<file path="src/rtl/turn_cmd_encoder_pkg.sv">
// ---------------------------------------------------------------------------
// snake_input_pkg
// Shared constants and types for the snake button-input path.
//   DIR_LEFT / DIR_RIGHT : encoding of a turn command on cmd_dir
//   btn_state_t          : per-button FSM state encoding
//   max2()               : constant helper used to size the repeat counter
// ---------------------------------------------------------------------------
package snake_input_pkg;

  localparam logic DIR_LEFT  = 1'b0;
  localparam logic DIR_RIGHT = 1'b1;

  typedef enum logic [1:0] {
    IDLE   = 2'd0,
    HOLD   = 2'd1,
    REPEAT = 2'd2
  } btn_state_t;

  function automatic int max2(input int a, input int b);
    return (a > b) ? a : b;
  endfunction

endpackage

</file>
<file path="src/rtl/turn_cmd_encoder_if.sv">
// ---------------------------------------------------------------------------
// turn_cmd_encoder_if
// Bundles the button levels and the command valid/ready handshake.
//   btn_left, btn_right : debounced levels, 1 = pressed
//   cmd_valid           : FIFO head holds a command
//   cmd_dir             : head command, 0 = left, 1 = right
//   cmd_ready           : consumer accepts the head this cycle
//   cmd_drop            : one-cycle pulse when an event is discarded
// modport slave  : the encoder side
// modport master : the side driving buttons and consuming commands
// ---------------------------------------------------------------------------
interface turn_cmd_encoder_if;

  logic btn_left;
  logic btn_right;
  logic cmd_valid;
  logic cmd_dir;
  logic cmd_ready;
  logic cmd_drop;

  modport master (
    output btn_left,
    output btn_right,
    output cmd_ready,
    input  cmd_valid,
    input  cmd_dir,
    input  cmd_drop
  );

  modport slave (
    input  btn_left,
    input  btn_right,
    input  cmd_ready,
    output cmd_valid,
    output cmd_dir,
    output cmd_drop
  );

endinterface

</file>
<file path="src/rtl/turn_cmd_encoder_btn_repeat_fsm.sv">
// ---------------------------------------------------------------------------
// btn_repeat_fsm
// Per-button press detector with optional hold-to-repeat.
//   clk     : system clock
//   rst     : asynchronous active-high reset
//   i_btn   : debounced button level
//   o_event : combinational event pulse, consumed at the next clock edge
// Build option: TURN_AUTO_REPEAT_EN enables the HOLD/REPEAT counter. When it
// is not defined, a press yields exactly one event and the FSM waits in HOLD
// until release; no counter is built.
// ---------------------------------------------------------------------------
module btn_repeat_fsm
  import snake_input_pkg::*;
#(
  parameter int HOLD_CYCLES   = 25000000,
  parameter int REPEAT_CYCLES = 10000000
) (
  input  logic clk,
  input  logic rst,
  input  logic i_btn,
  output logic o_event
);

  if ((HOLD_CYCLES < 2) || (REPEAT_CYCLES < 2)) begin : g_bad_cfg
    $error("btn_repeat_fsm: HOLD_CYCLES and REPEAT_CYCLES must be >= 2");
  end

  // Previous level resets to 1 so a button held through reset is not seen
  // as a fresh press.
  logic       r_prev;
  logic       w_press;
  btn_state_t r_state;
  btn_state_t w_state_next;

  assign w_press = i_btn & ~r_prev;

  always_ff @(posedge clk or posedge rst) begin
    if (rst) begin
      r_prev <= 1'b1;
    end else begin
      r_prev <= i_btn;
    end
  end

`ifdef TURN_AUTO_REPEAT_EN
  localparam int CNT_W = $clog2(max2(HOLD_CYCLES, REPEAT_CYCLES));
  localparam logic [CNT_W-1:0] HOLD_LAST   = CNT_W'(HOLD_CYCLES - 1);
  localparam logic [CNT_W-1:0] REPEAT_LAST = CNT_W'(REPEAT_CYCLES - 1);

  logic [CNT_W-1:0] r_cnt;
  logic [CNT_W-1:0] w_cnt_next;

  always_ff @(posedge clk or posedge rst) begin
    if (rst) begin
      r_state <= IDLE;
      r_cnt   <= '0;
    end else begin
      r_state <= w_state_next;
      r_cnt   <= w_cnt_next;
    end
  end

  always_comb begin
    w_state_next = r_state;
    w_cnt_next   = r_cnt;
    o_event      = 1'b0;
    if (!i_btn) begin
      // Release wins in every state.
      w_state_next = IDLE;
      w_cnt_next   = '0;
    end else begin
      case (r_state)
        IDLE: begin
          if (w_press) begin
            o_event      = 1'b1;
            w_state_next = HOLD;
            w_cnt_next   = '0;
          end
        end
        HOLD: begin
          if (r_cnt == HOLD_LAST) begin
            o_event      = 1'b1;
            w_state_next = REPEAT;
            w_cnt_next   = '0;
          end else begin
            w_cnt_next = r_cnt + CNT_W'(1);
          end
        end
        REPEAT: begin
          if (r_cnt == REPEAT_LAST) begin
            o_event    = 1'b1;
            w_cnt_next = '0;
          end else begin
            w_cnt_next = r_cnt + CNT_W'(1);
          end
        end
        default: begin
          w_state_next = IDLE;
          w_cnt_next   = '0;
        end
      endcase
    end
  end
`else
  always_ff @(posedge clk or posedge rst) begin
    if (rst) begin
      r_state <= IDLE;
    end else begin
      r_state <= w_state_next;
    end
  end

  always_comb begin
    w_state_next = r_state;
    o_event      = 1'b0;
    if (!i_btn) begin
      w_state_next = IDLE;
    end else begin
      case (r_state)
        IDLE: begin
          if (w_press) begin
            o_event      = 1'b1;
            w_state_next = HOLD;
          end
        end
        HOLD:    w_state_next = HOLD;
        default: w_state_next = IDLE;
      endcase
    end
  end
`endif

endmodule

</file>
<file path="src/rtl/turn_cmd_encoder.sv">
// ---------------------------------------------------------------------------
// turn_cmd_encoder
// Converts the two debounced button levels into left/right turn commands,
// buffers them in a small FIFO and presents them over valid/ready.
//   clk : system clock, all logic on posedge
//   rst : asynchronous active-high reset; release is expected to be
//         synchronous to clk
//   bus : turn_cmd_encoder_if.slave
//         btn_left/btn_right in, cmd_ready in,
//         cmd_valid/cmd_dir/cmd_drop out (all registered)
// Build option: TURN_AUTO_REPEAT_EN (hold-to-repeat inside btn_repeat_fsm).
// ---------------------------------------------------------------------------
module turn_cmd_encoder
  import snake_input_pkg::*;
#(
  parameter int HOLD_CYCLES   = 25000000,
  parameter int REPEAT_CYCLES = 10000000,
  parameter int FIFO_DEPTH    = 2
) (
  input  logic               clk,
  input  logic               rst,
  turn_cmd_encoder_if.slave  bus
);

  localparam int AW = $clog2(FIFO_DEPTH);
  localparam logic [AW:0] DEPTH_CNT = (AW+1)'(FIFO_DEPTH);

  if ((FIFO_DEPTH < 2) || ((FIFO_DEPTH & (FIFO_DEPTH - 1)) != 0)) begin : g_bad_depth
    $error("turn_cmd_encoder: FIFO_DEPTH must be a power of two >= 2");
  end

  // Index 0 = left, 1 = right, which matches the DIR_* encoding.
  logic [1:0] w_btn;
  logic [1:0] w_event;

  assign w_btn = {bus.btn_right, bus.btn_left};

  for (genvar gi = 0; gi < 2; gi++) begin : g_btn
    btn_repeat_fsm #(
      .HOLD_CYCLES   (HOLD_CYCLES),
      .REPEAT_CYCLES (REPEAT_CYCLES)
    ) u_fsm (
      .clk     (clk),
      .rst     (rst),
      .i_btn   (w_btn[gi]),
      .o_event (w_event[gi])
    );
  end

  // FIFO state
  logic          r_mem [FIFO_DEPTH];
  logic [AW-1:0] r_wr_ptr;
  logic [AW-1:0] r_rd_ptr;
  logic [AW:0]   r_count;
  logic          r_valid;
  logic          r_dir;
  logic          r_drop;

  logic          w_push_req;
  logic          w_push_dir;
  logic          w_both;
  logic          w_full;
  logic          w_pop;
  logic          w_push;
  logic          w_drop;
  logic [AW-1:0] w_wr_ptr_next;
  logic [AW-1:0] w_rd_ptr_next;
  logic [AW:0]   w_count_next;
  logic          w_head_next;

  // Arbitration: coincident events from both buttons cancel each other.
  assign w_both     = &w_event;
  assign w_push_req = ^w_event;
  assign w_push_dir = w_event[1] ? DIR_RIGHT : DIR_LEFT;

  assign w_full = (r_count == DEPTH_CNT);
  assign w_pop  = r_valid & bus.cmd_ready;
  // A pop in the same cycle frees the slot, so a full FIFO still accepts.
  assign w_push = w_push_req & (~w_full | w_pop);
  assign w_drop = w_both | (w_push_req & ~w_push);

  assign w_wr_ptr_next = r_wr_ptr + AW'(w_push);
  assign w_rd_ptr_next = r_rd_ptr + AW'(w_pop);

  always_comb begin
    w_count_next = r_count;
    if (w_push && !w_pop) begin
      w_count_next = r_count + (AW+1)'(1);
    end else if (!w_push && w_pop) begin
      w_count_next = r_count - (AW+1)'(1);
    end
  end

  // Next head: when the head slot is the one being written this cycle the
  // memory does not hold it yet, so forward the pushed direction.
  always_comb begin
    w_head_next = DIR_LEFT;
    if (w_count_next != '0) begin
      if (w_push && (r_wr_ptr == w_rd_ptr_next)) begin
        w_head_next = w_push_dir;
      end else begin
        w_head_next = r_mem[w_rd_ptr_next];
      end
    end
  end

  // Storage array, no reset.
  always_ff @(posedge clk) begin
    if (w_push) begin
      r_mem[r_wr_ptr] <= w_push_dir;
    end
  end

  always_ff @(posedge clk or posedge rst) begin
    if (rst) begin
      r_wr_ptr <= '0;
      r_rd_ptr <= '0;
      r_count  <= '0;
      r_valid  <= 1'b0;
      r_dir    <= DIR_LEFT;
      r_drop   <= 1'b0;
    end else begin
      r_wr_ptr <= w_wr_ptr_next;
      r_rd_ptr <= w_rd_ptr_next;
      r_count  <= w_count_next;
      r_valid  <= (w_count_next != '0);
      r_dir    <= w_head_next;
      r_drop   <= w_drop;
    end
  end

  assign bus.cmd_valid = r_valid;
  assign bus.cmd_dir   = r_dir;
  assign bus.cmd_drop  = r_drop;

endmodule

</file>
<file path="src/flat_wrapper.sv">
// flat-port wrapper written by rule: the top's interface ports become plain ports
module turn_cmd_encoder_flat import snake_input_pkg::*;
#(
  parameter int HOLD_CYCLES   = 25000000,
  parameter int REPEAT_CYCLES = 10000000,
  parameter int FIFO_DEPTH    = 2
)
  (clk, rst, bus_btn_left, bus_btn_right, bus_cmd_ready, bus_cmd_valid, bus_cmd_dir, bus_cmd_drop);
  turn_cmd_encoder_if bus_i ();
  input  logic clk;
  input  logic rst;
  input wire logic [$bits(bus_i.btn_left)-1:0] bus_btn_left;
  input wire logic [$bits(bus_i.btn_right)-1:0] bus_btn_right;
  input wire logic [$bits(bus_i.cmd_ready)-1:0] bus_cmd_ready;
  output wire logic [$bits(bus_i.cmd_valid)-1:0] bus_cmd_valid;
  output wire logic [$bits(bus_i.cmd_dir)-1:0] bus_cmd_dir;
  output wire logic [$bits(bus_i.cmd_drop)-1:0] bus_cmd_drop;
  assign bus_i.btn_left = bus_btn_left;
  assign bus_i.btn_right = bus_btn_right;
  assign bus_i.cmd_ready = bus_cmd_ready;
  assign bus_cmd_valid = bus_i.cmd_valid;
  assign bus_cmd_dir = bus_i.cmd_dir;
  assign bus_cmd_drop = bus_i.cmd_drop;
  turn_cmd_encoder #(.HOLD_CYCLES(HOLD_CYCLES), .REPEAT_CYCLES(REPEAT_CYCLES), .FIFO_DEPTH(FIFO_DEPTH)) u_core (.clk(clk), .rst(rst), .bus(bus_i));
endmodule
</file>
<file path="config.mk">
export PLATFORM = asap7
export DESIGN_NAME = turn_cmd_encoder_flat
export DESIGN_NICKNAME = d
export VERILOG_FILES = /design/src/rtl/turn_cmd_encoder_pkg.sv /design/src/rtl/turn_cmd_encoder_if.sv /design/src/rtl/turn_cmd_encoder_btn_repeat_fsm.sv /design/src/rtl/turn_cmd_encoder.sv /design/src/flat_wrapper.sv
export SDC_FILE = /design/constraint.sdc
export NUM_CORES = 1
export LEC_CHECK = 0
export BUFFER_PORTS_ARGS = -buffer_cell BUFx4_ASAP7_75t_R
export CORE_MARGIN = 2
export CORE_UTILIZATION = 57
export CORNER = TC
export DETAILED_ROUTE_END_ITERATION = 16
export HOLD_SLACK_MARGIN = 15.0
export PLACE_DENSITY = 0.77
export SETUP_SLACK_MARGIN = 5.0
export SLEW_MARGIN = 0
export SYNTH_ARGS = -nofsm -noshare
export SYNTH_HDL_FRONTEND = slang
export SYNTH_SLANG_ARGS = --single-unit
</file>
<file path="constraint.sdc">
# times in ps, capacitances in fF
create_clock -name clk -period 280 [get_ports clk]
set_input_delay 42 -clock clk [delete_from_list [all_inputs] [get_ports clk]]
set_output_delay 42 -clock clk [all_outputs]
set_load 1 [all_outputs]
</file>
== Word-level counts from Yosys, hierarchy flattened ==
Memory sizes are Yosys's and may differ from the RTL's.
Cells that the tools add are included.
Operators by class
  $add $sub $neg: 4
  multipliers: 0
  divide/modulo/power cells: 0
  order comparisons: 0
  equal/unequal tests: 6
  shifts and indexed selects: 0
  muxes and demuxes: 19
  bitwise logic cells: 11
  reductions and logical operators: 10
Operators with widths (count)
  2-to-1 mux 2 bit: 6
  2-to-1 mux 1 bit: 11
  one-hot mux 2 bit (2 select lines): 2
  inequality test 3 bit (second input constant): 2
  AND 1 bit: 5
  == test 2 x 1 -> 1 bit (second input constant): 2
  zero test 2 bit: 2
  NOT 1 bit: 4
  logical AND 1 bit: 3
  adder 1 bit: 2
  adder 2 x 1 -> 2 bit (second input constant): 1
  == test 2 bit (second input constant): 1
  zero test 1 bit: 2
  bitwise OR 1 bit: 2
  AND reduction 2 bit: 1
  nonzero test 2 bit: 1
  parity 2 bit: 1
  subtractor 2 x 1 -> 2 bit (second input constant): 1
  == test 1 bit: 1
Word-level totals
  register bits: 13
  bits in latches: 0
  bits in writable memories: 2
  ROM bits: 0
  logic and storage cells: 61
  memories: 1
Memory list
  u_core.r_mem: words 2, bits a word 1, rd ports 1, clocked after Yosys merged registers in 0, wr ports 1, RTL line turn_cmd_encoder.sv:51  | logic r_mem [FIFO_DEPTH];

== Depth between registers and ports, before layout ==
Gate-level depths: netlist of the first run.
  word-level depth: 13
  gate-level depth with buffers: 5
  mapped depth without buffers: 5

== Modules after synthesis ==
A second synthesis of the first run with hierarchy kept.
Second synthesis, totals
  cells, all modules: 75
  area total of the unflattened synthesis: 10.468 um2
Modules (own cells, without submodules)
  turn_cmd_encoder: times used 1, cells an instance 61, area an instance 8.281 um2, sequential area each 3.237 um2
  btn_repeat_fsm: times used 2, cells an instance 7, area an instance 1.094 um2, sequential area each 0.758 um2

== Worst setup path after synthesis of the first run ==
No wires, ideal clock.
  kind: flip-flop to flip-flop
  from: register u_core.r_wr_ptr
  to: register u_core.r_dir, in the netlist u_core.bus.cmd_dir
  arrival: 241.2 ps
  data required time: 271.2 ps
  setup slack: 30.0 ps
  stages on the path, launching flop included: 6
  buffers on the path: 0
  clock period less this slack: 250.0 ps
  cells stage by stage: DFFASRHQNx1 -> INVx1 -> OA211x2 -> OR5x1 -> OA211x2 -> OA31x2
Between the ends
  word-level cells in the longest chain between the ends: 4
RTL lines
  from (decl): RTL line turn_cmd_encoder.sv:52  | logic [AW-1:0] r_wr_ptr;
  from (signal assigned): RTL line turn_cmd_encoder.sv:123  | r_wr_ptr <= w_wr_ptr_next;
  == test 1 bit: RTL line turn_cmd_encoder.sv:99  | if (w_push && (r_wr_ptr == w_rd_ptr_next)) begin
  logical AND 1 bit: RTL line turn_cmd_encoder.sv:99
  2-to-1 mux 1 bit: RTL line turn_cmd_encoder.sv:99
  2-to-1 mux 1 bit: RTL line turn_cmd_encoder.sv:98  | if (w_count_next != '0) begin
  via u_core.w_head_next: RTL line turn_cmd_encoder.sv:69  | logic w_head_next;
  to (signal assigned): RTL line turn_cmd_encoder.sv:127  | r_dir <= w_head_next;
  to (decl): RTL line turn_cmd_encoder.sv:56  | logic r_dir;
The timed path passes the listed nets, and every way through them passes these cells.
A chain may end at the register's enable or synchronous reset.

== Final worst setup path of the first run ==
Same ends and word-level chain as after synthesis.

==> results of run 1 <==
-- power by group through the flow --
stage | registers [mW] | logic [mW] | clock network, mW
4_1_cts | 0.0920 | 0.128 | 0.0447
2_1_floorplan | 0.0938 | 0.106 | 0
5_1_grt | 0.0933 | 0.133 | 0.0471
6_report | 0.0920 | 0.128 | 0.0447
3_5_place_dp | 0.0937 | 0.127 | 0
3_3_place_gp | 0.0931 | 0.125 | 0
-- worst max-delay path by stage --
stage / start / endpoint / slack (ps)
floorplan: u_core.r_wr_ptr$_DFF_PP0_ / u_core.bus.cmd_dir$_DFF_PP0_ / 30
global placement: u_core.r_wr_ptr$_DFF_PP0_ / u_core.bus.cmd_dir$_DFF_PP0_ / 26
detailed placement: u_core.r_wr_ptr$_DFF_PP0_ / u_core.bus.cmd_dir$_DFF_PP0_ / 22
CTS: u_core.r_wr_ptr$_DFF_PP0_ / u_core.bus.cmd_dir$_DFF_PP0_ / 20
finish: u_core.r_wr_ptr$_DFF_PP0_ / u_core.bus.cmd_dir$_DFF_PP0_ / 19
global route: u_core.r_wr_ptr$_DFF_PP0_ / u_core.bus.cmd_dir$_DFF_PP0_ / 14
-- area by class of cell --
type,instances,area [um2]
clock buffers,4,0.423
flip-flops and latches,13,4.75
inverters,14,0.627
well taps,30,0.875
multi-input cells,47,5.32
tie cells,11,0.481
fillers,88,3.76
repair buffers,11,1.04
-- state kept, by name, summed over array words and instances, names as in the netlist --
signal                      count
u_core.r_mem                    2
u_core.r_count                  2
u_core.r_wr_ptr                 1
u_core.bus.cmd_dir              1
u_core.g_btn.u_fsm.r_prev       2
u_core.r_rd_ptr                 1
u_core.g_btn.u_fsm.r_state      2
u_core.bus.cmd_drop             1
u_core.bus.cmd_valid            1
-- logic make-up after synthesis --
group | count (synthesis) | synth area share
compound gates | 16 | 0.167
xor+xnor | 4 | 0.0602
simple gates | 26 | 0.248
flops | 13 | 0.436
buf+inv | 15 | 0.0710
fa+ha+maj | 1 | 0.0134
other cells | 1 | 0.00402
-- cells in the final DEF (no fill, tap or decap), drive strengths merged --
cell type  instances
AND2               2
AND3               5
AND4               3
AO21               7
AOI221             1
BUF               15
DFFASRHQN         11
DFFHQN             2
INV               14
MAJ                1
NAND2              3
NOR2               4
NOR3               1
OA21               2
OA211              4
OA31               1
OAI21              1
OR3                5
OR4                2
OR5                1
TIEHI             11
XNOR2              3
XOR2               1
-- metal layers --
| metal | wire [um] | part of all wire |
|---|---|---|
| M4 | 12 | 0.069 |
| M6 | 0 | 0 |
| M5 | 7 | 0.040 |
| M2 | 66 | 0.38 |
| M3 | 90 | 0.51 |
| M7 | 0 | 0 |
-- critical path, cell delays in order (launching register included) --
cell and delay (ps):
DFFASRHQNx1 77, INVx1 22, OA211x2 42, OR5x1 51, OA211x2 43, OA31x2 24
-- through the flow --
stage	cells	worst slack (ps)	power, mW
6_report	130	19.0	0.265
5_1_grt	130	13.9	0.274
4_1_cts	130	20.0	0.265
3_5_place_dp	124	21.8	0.220
3_3_place_gp	124	25.5	0.218
2_1_floorplan	86	30.0	0.200
==> reports/qor.yml, run 1 <==
fmax_ghz: 3.83
drc_errors: 0
critPathKind: "flip-flop to flip-flop"
hp-start: "bus_btn_right"
vias: 743
m4_usage: 0.0101
synth-main-ff-cell: "DFFASRHQNx1"
period_share: 0.932
placed_cell_area_um2: 12.9
reg2reg_depth: 5
cts_tree: "done"
n_antenna_cell: 0
worstSetupEndpointType: "flip-flop"
combPwrFrac: 0.483
timing.rr.end: "u_core.bus.cmd_dir$_DFF_PP0_"
fin_util: 0.782
drt_iter0_drc: 8
tightest_slew_ps: 97.7
synthCells: 76
grt_pass1_wl_um: 308
cts_setup_buffers: 0
cts_buffers: 3
clock_path_buffers: 2
critPathRequiredTime_ps: 320
drive_above_1_share: 0.320
worst_hold_path.endpoint: "u_core.g_btn[1].u_fsm.r_prev$_DFF_PP1_"
core_area_um2: 17.3
async_flop_share: 0.846
timing.final.max_slew_violations: 0
yosysMostFrequentCell: "INVx1"
switching_share: 0.350
p_switching_mw: 0.0927
status: "complete, no violations"
wl_per_cell_um: 1.35
yosys-top-cells-count: "INVx1, DFFASRHQNx1, AO21x1"
place_congestion: 0.512
htreeDepth: 1
layout.nets: 106
min_path_cells: 2
final_design_area_no_fill_um2: 13.5
power.density_nw_per_um2: 19600
die_h_um: 8.37
root_buffer: "BUFx2"
busiest_layer: "M3"
hp-class: "input port to flip-flop"
synth_top_area_cell: "DFFASRHQNx1"
period_needed_ps: 261
synthDistinctLibCells: 27
grt_pass1_vias: 734
ir_drop_mv: 6.79
seqPwrFrac: 0.348
synth_top_area_share: 0.383
max_slew_margin: 0.695
arrival_ps: 301
setup_tns_ps: 0
dp_hpwl_um: 139
r2r_slack_ps: 19
clk_latency_ps: 43
syn_avg_cell_area_um2: 0.143
first_pass_iters: 2
whs_ps: 22.7
grt_max_degree: 12
clk_pin_slew_ps: 26
internal_power_mw: 0.172
synth_seq_area_share: 0.436
r2r-start: "u_core.r_wr_ptr$_DFF_PP0_"
fp-row-count: 15
cts-resized-gates: 0
yosys_warnings: 1
ios: 8
cts.sinks: 13
die_w_um: 8.37
finalSetupViolations: 0
p_leak_nw: 9.01
syn_area_um2: 10.9
ys_ff_latch: 13
crit_path_start_kind: "flip-flop"
start_util: 0.630
ant_nets: 0
grt-ovfl-total: 0
m2_usage: 0.0693
rsz0062_at_grt: "no"
drv_cap: 0
vias_per_cell: 5.72
cp_max_fo: 5
fin_skew_ps: 3.25
finalHoldViolCount: 0
die-area_um2: 70.1
postCtsHoldBufs: 2
clockPowerShare: 0.169
grt_use_m3: 0.0699
grt_util_all_layers: 0.0343
drt-total-wl_um: 175
netlist_top_cells_area: "DFFASRHQNx1, AO21x1, DFFHQNx1, INVx1, OA211x2"
synthToLayoutAreaGrowth_pct: 24.1
port_buffers: 7
Note: power is estimated with default switching activity, not from simulation.
==> run 2: changes to the inputs <==
--- a/config.mk
+++ b/config.mk
@@ -5,13 +5,13 @@
 export SDC_FILE = /design/constraint.sdc
 export NUM_CORES = 1
 export LEC_CHECK = 0
-export BUFFER_PORTS_ARGS = -buffer_cell BUFx4_ASAP7_75t_R
+export BUFFER_PORTS_ARGS = -buffer_cell BUFx2_ASAP7_75t_R
 export CORE_MARGIN = 2
-export CORE_UTILIZATION = 57
+export CORE_UTILIZATION = 40
 export CORNER = TC
 export DETAILED_ROUTE_END_ITERATION = 16
 export HOLD_SLACK_MARGIN = 15.0
-export PLACE_DENSITY = 0.77
+export PLACE_DENSITY = 0.57
 export SETUP_SLACK_MARGIN = 5.0
 export SLEW_MARGIN = 0
 export SYNTH_ARGS = -nofsm -noshare
==> run 2 against run 1 <==
Net effect:
- register-to-register slack better by 10 ps
- cell count grew 6.2%
- die area is 21% higher
- utilization shrank 24 points
- clock skew decreased by 0.22 ps
- critical path type unchanged
- largest cell class unchanged
- highest routed layer unchanged
==> reports/qor.yml, run 2 (synthesis gave the netlist of run 1 again) <==
status: "complete, no violations"
grt_max_degree: 12
layout_commonest_cell: "BUFx2"
vias: 716
setup_tns_ps: 0
core_area_um2: 24.9
reg2reg_depth: 5
ant_nets: 0
drive_above_1_share: 0.333
grt_pass1_wl_um: 301
fillers: 139
period_needed_ps: 251
die_h_um: 9.22
fp-row-count: 18
r2r-start: "u_core.g_btn[0].u_fsm.r_state[0]$_DFFE_PP0P_"
clock_path_buffers: 2
finalSetupViolations: 0
hp-class: "input port to async pin"
critPathRequiredTime_ps: 308
vias_per_cell: 5.19
arrival_ps: 279
total_power_mw: 0.251
cts_setup_buffers: 0
n_antenna_cell: 0
grt-ovfl-total: 0
root_buffer: "BUFx2"
crit_path_start_kind: "flip-flop"
dp_hpwl_um: 141
r2r_slack_ps: 29
rsz0062_at_grt: "no"
clk_pin_slew_ps: 24
tightest_slew_ps: 98.7
fmax_ghz: 3.98
timing.final.max_slew_violations: 0
synthToLayoutAreaGrowth_pct: 24.1
finalHoldViolCount: 0
max_slew_margin: 0.691
critPathSlowestCell: "DFFASRHQNx1"
drv_cap: 0
grt_util_all_layers: 0.0276
drt_iter0_drc: 20
layout.nets: 108
dp_cells: 131
cts_tree: "done"
die_w_um: 9.22
htreeDepth: 1
ir_drop_mv: 6.71
p_leak_nw: 8.53
power.density_nw_per_um2: 18600
whs_ps: 17.2
timing.rr.end: "u_core.bus.cmd_dir$_DFF_PP0_"
drc_errors: 0
wl_per_cell_um: 1.25
die-area_um2: 85.0
critical-path-max-stage-delay_ps: 67
first_pass_iters: 2
clk_latency_ps: 42
cts_buffers: 3
period_share: 0.897
critPathKind: "flip-flop to flip-flop"
worstSetupEndpointType: "flip-flop"
port_buffers: 7
cp_max_fo: 8
start_util: 0.437
drt-total-wl_um: 173
cts.sinks: 13
crit_chain: "AND3x4, XNOR2x1, OR4x1, AND4x2, OA31x2"
layout_common_cells: "BUFx2, INVx1, DFFASRHQNx1, TIEHIx1, AO21x1"
grt_pass1_vias: 685
fin_skew_ps: 3.03
layoutNonFillerInstCount: 138
place_congestion: 0.491
ios: 8
==> run 2: cell types whose count changed in the layout (fill, tap and decap cells not counted), sizes merged <==
cell	delta
BUF	+2
==> run 2: layer usage <==
layer	up-vias	track usage	wire length, um
M1	299	-	-
M2	388	0.0518	70
M3	17	0.0520	83
M4	12	0.0173	9
M5	0	0.0147	9
M6	0	0	0
M7	-	0	0
==> run 2: where the power goes <==
part / switching (mW) / total [mW] / internal, mW
Clock: 0.0178 / 0.0323 / 0.0145
Combinational: 0.0609 / 0.129 / 0.0678
Sequential: 0.0128 / 0.0905 / 0.0777
Total: 0.0915 / 0.251 / 0.160
==> run 2: layout make-up <==
| cell class | count | area, um2 | area share |
|---|---|---|---|
| timing repair buffer | 13 | 0.991 | 0.0734 |
| multi-input combinational | 47 | 5.32 | 0.394 |
| tie | 11 | 0.481 | 0.0356 |
| sequential | 13 | 4.75 | 0.352 |
| tap | 36 | 1.05 | 0.0777 |
| clock buffer | 4 | 0.292 | 0.0216 |
| inverter | 14 | 0.627 | 0.0464 |
==> run 2: stage by stage <==
stage                     utilization  instance area, um2  worst slack [ps]
after floorplan                     -                11.3              30.0
after global placement          0.522                13.0              35.5
after detailed placement        0.522                13.0              31.4
after CTS                       0.539                13.4              29.5
after global routing            0.542                13.5              21.4
final                           0.542                13.5              29.0
==> run 2: what timing repair did <==
item | 4_1_cts | 5_1_grt
hold endpoints to repair | 2 | 1
hold buffers | 2 | 1
resized for setup | 0 | 0
==> run 2: critical path: cells and delay by family, from the launching register on <==
family,cells,cell delay (ps)
simple gates,3,104
xor+xnor,1,35
compound gates,1,29
flops,1,67
==> run 2: worst max-delay path by stage <==
stage                                                 start                      endpoint
6_report       u_core.g_btn[0].u_fsm.r_state[0]$_DFFE_PP0P_  u_core.bus.cmd_dir$_DFF_PP0_
3_5_place_dp   u_core.g_btn[0].u_fsm.r_state[0]$_DFFE_PP0P_  u_core.bus.cmd_dir$_DFF_PP0_
2_1_floorplan                     u_core.r_wr_ptr$_DFF_PP0_  u_core.bus.cmd_dir$_DFF_PP0_
4_1_cts        u_core.g_btn[0].u_fsm.r_state[0]$_DFFE_PP0P_  u_core.bus.cmd_dir$_DFF_PP0_
5_1_grt        u_core.g_btn[0].u_fsm.r_state[0]$_DFFE_PP0P_  u_core.bus.cmd_dir$_DFF_PP0_
3_3_place_gp   u_core.g_btn[0].u_fsm.r_state[0]$_DFFE_PP0P_  u_core.bus.cmd_dir$_DFF_PP0_
==> run 3: changes to the inputs <==
--- a/config.mk
+++ b/config.mk
@@ -11,7 +11,7 @@
 export CORNER = TC
 export DETAILED_ROUTE_END_ITERATION = 16
 export HOLD_SLACK_MARGIN = 15.0
-export PLACE_DENSITY = 0.57
+export PLACE_DENSITY = 0.64
 export SETUP_SLACK_MARGIN = 5.0
 export SLEW_MARGIN = 0
 export SYNTH_ARGS = -nofsm -noshare
==> run 3 against run 2 <==
Net effect:
- worst setup slack worse by 3.7 ps
- critical endpoint unchanged
- hold slack improved by 0.34 ps
- total power about the same
- via count increased by 1.5%
- sequential cell count unchanged
- sequential power decreased by 0.4%
- register-to-register slack lost 4 ps
- final area fell by 0.54%
==> reports/qor.yml, run 3 (synthesis gave the netlist of run 1 again) <==
status: "complete, no violations"
grt-ovfl-total: 0
highest_layer: "M5"
critPathRequiredTime_ps: 305
dp_hpwl_um: 139
tightest_slew_ps: 99.2
grt_pass1_vias: 659
rsz0062_at_grt: "no"
critical-path-max-stage-delay_ps: 66
layout_common_cells: "INVx1, BUFx2, DFFASRHQNx1, TIEHIx1, AO21x1"
wl_m2_um: 68
power.density_nw_per_um2: 18700
drt_iter0_drc: 34
core_area_um2: 24.9
vias: 727
ant_nets: 0
place_congestion: 0.486
hp-class: "input port to async pin"
max_slew_margin: 0.690
die_w_um: 9.22
fp-row-count: 18
layout.nets: 107
ios: 8
crit_chain: "AND3x4, XNOR2x1, OR4x1, AND4x2, OA31x2"
die_h_um: 9.22
p_leak_nw: 8.46
grt_max_degree: 12
clock_path_buffers: 2
r2r-start: "u_core.g_btn[0].u_fsm.r_prev$_DFF_PP1_"
root_buffer: "BUFx2"
wl_m3_um: 89
start_util: 0.437
fmax_ghz: 3.93
die-area_um2: 85.0
timing.rr.end: "u_core.bus.cmd_dir$_DFF_PP0_"
grt_util_all_layers: 0.0262
drt-total-wl_um: 178
setup_tns_ps: 0
cts_setup_buffers: 0
cts-resized-gates: 0
timing.final.max_slew_violations: 0
r2r_slack_ps: 25
period_needed_ps: 255
critPathKind: "flip-flop to flip-flop"
arrival_ps: 280
crit_path_start_kind: "flip-flop"
grt_pass1_wl_um: 287
period_share: 0.910
postCtsHoldBufs: 2
cp_max_fo: 8
finalSetupViolations: 0
layoutNonFillerInstCount: 137
clk_pin_slew_ps: 24
wl_m4_um: 9
first_pass_iters: 3
fin_ws_ps: 25.3
drv_cap: 0
cts.sinks: 13
vias_per_cell: 5.31
n_antenna_cell: 0
reg2reg_depth: 5
port_buffers: 7
drc_errors: 0
cts_tree: "done"
total_power_mw: 0.252
worstSetupEndpointType: "flip-flop"
synthToLayoutAreaGrowth_pct: 23.4
wl_per_cell_um: 1.30
dp_cells: 131
post-place-ws_ps: 32.0
cts_buffers: 3
ir_drop_mv: 9.83
finalHoldViolCount: 0
drive_above_1_share: 0.327
htreeDepth: 1
clk_latency_ps: 42
critPathSlowestCell: "DFFASRHQNx1"
fin_skew_ps: 3.08
[run 3: final cells by class]
type	count	area [um2]
Fill cell	133	11.5
Tap cell	36	1.05
Timing Repair Buffer	12	0.919
Sequential cell	13	4.75
Inverter	14	0.627
Clock buffer	4	0.292
Tie cell	11	0.481
Multi-Input combinational cell	47	5.32
[run 3: how the worst max path moves through the flow]
stage / start / cells past startpoint / to
5_1_grt: u_core.g_btn[0].u_fsm.r_prev$_DFF_PP1_ / 5 / u_core.bus.cmd_dir$_DFF_PP0_
4_1_cts: u_core.g_btn[0].u_fsm.r_prev$_DFF_PP1_ / 5 / u_core.bus.cmd_dir$_DFF_PP0_
3_5_place_dp: u_core.g_btn[0].u_fsm.r_prev$_DFF_PP1_ / 5 / u_core.bus.cmd_dir$_DFF_PP0_
6_report: u_core.g_btn[0].u_fsm.r_prev$_DFF_PP1_ / 5 / u_core.bus.cmd_dir$_DFF_PP0_
2_1_floorplan: u_core.r_wr_ptr$_DFF_PP0_ / 5 / u_core.bus.cmd_dir$_DFF_PP0_
3_3_place_gp: u_core.g_btn[0].u_fsm.r_prev$_DFF_PP1_ / 5 / u_core.bus.cmd_dir$_DFF_PP0_
[run 3: critical path: cells and delay by family (launching register included)]
family	cells	cell delay, ps
AOI/OAI and AO/OA	1	29
xor gates and xnor gates	1	36
DFF	1	66
and+or+nand+nor	3	105
[run 3: power breakdown]
group          switching [mW]  leakage (nW)  internal (mW)
combinational          0.0619          5.80         0.0677
clock                  0.0175         0.273         0.0145
sequential             0.0125          2.38         0.0777
[run 3: metal layers]
metal / up-vias / track usage
M1: 297 / -
M2: 397 / 0.0510
M3: 22 / 0.0516
M4: 11 / 0.0113
M5: 0 / 0.0142
M6: 0 / 0
M7: - / 0
[run 3: metrics by stage]
| stage | instance area (um2) | hold slack [ps] | util |
|---|---|---|---|
| finish | 13.4 | 17.5 | 0.539 |
| global route | 13.4 | 16.7 | 0.539 |
| floorplan | 11.3 | 31.6 | - |
| detailed placement | 13.0 | 50.7 | 0.522 |
| global placement | 13.0 | 50.4 | 0.522 |
| CTS | 13.4 | 17.5 | 0.539 |
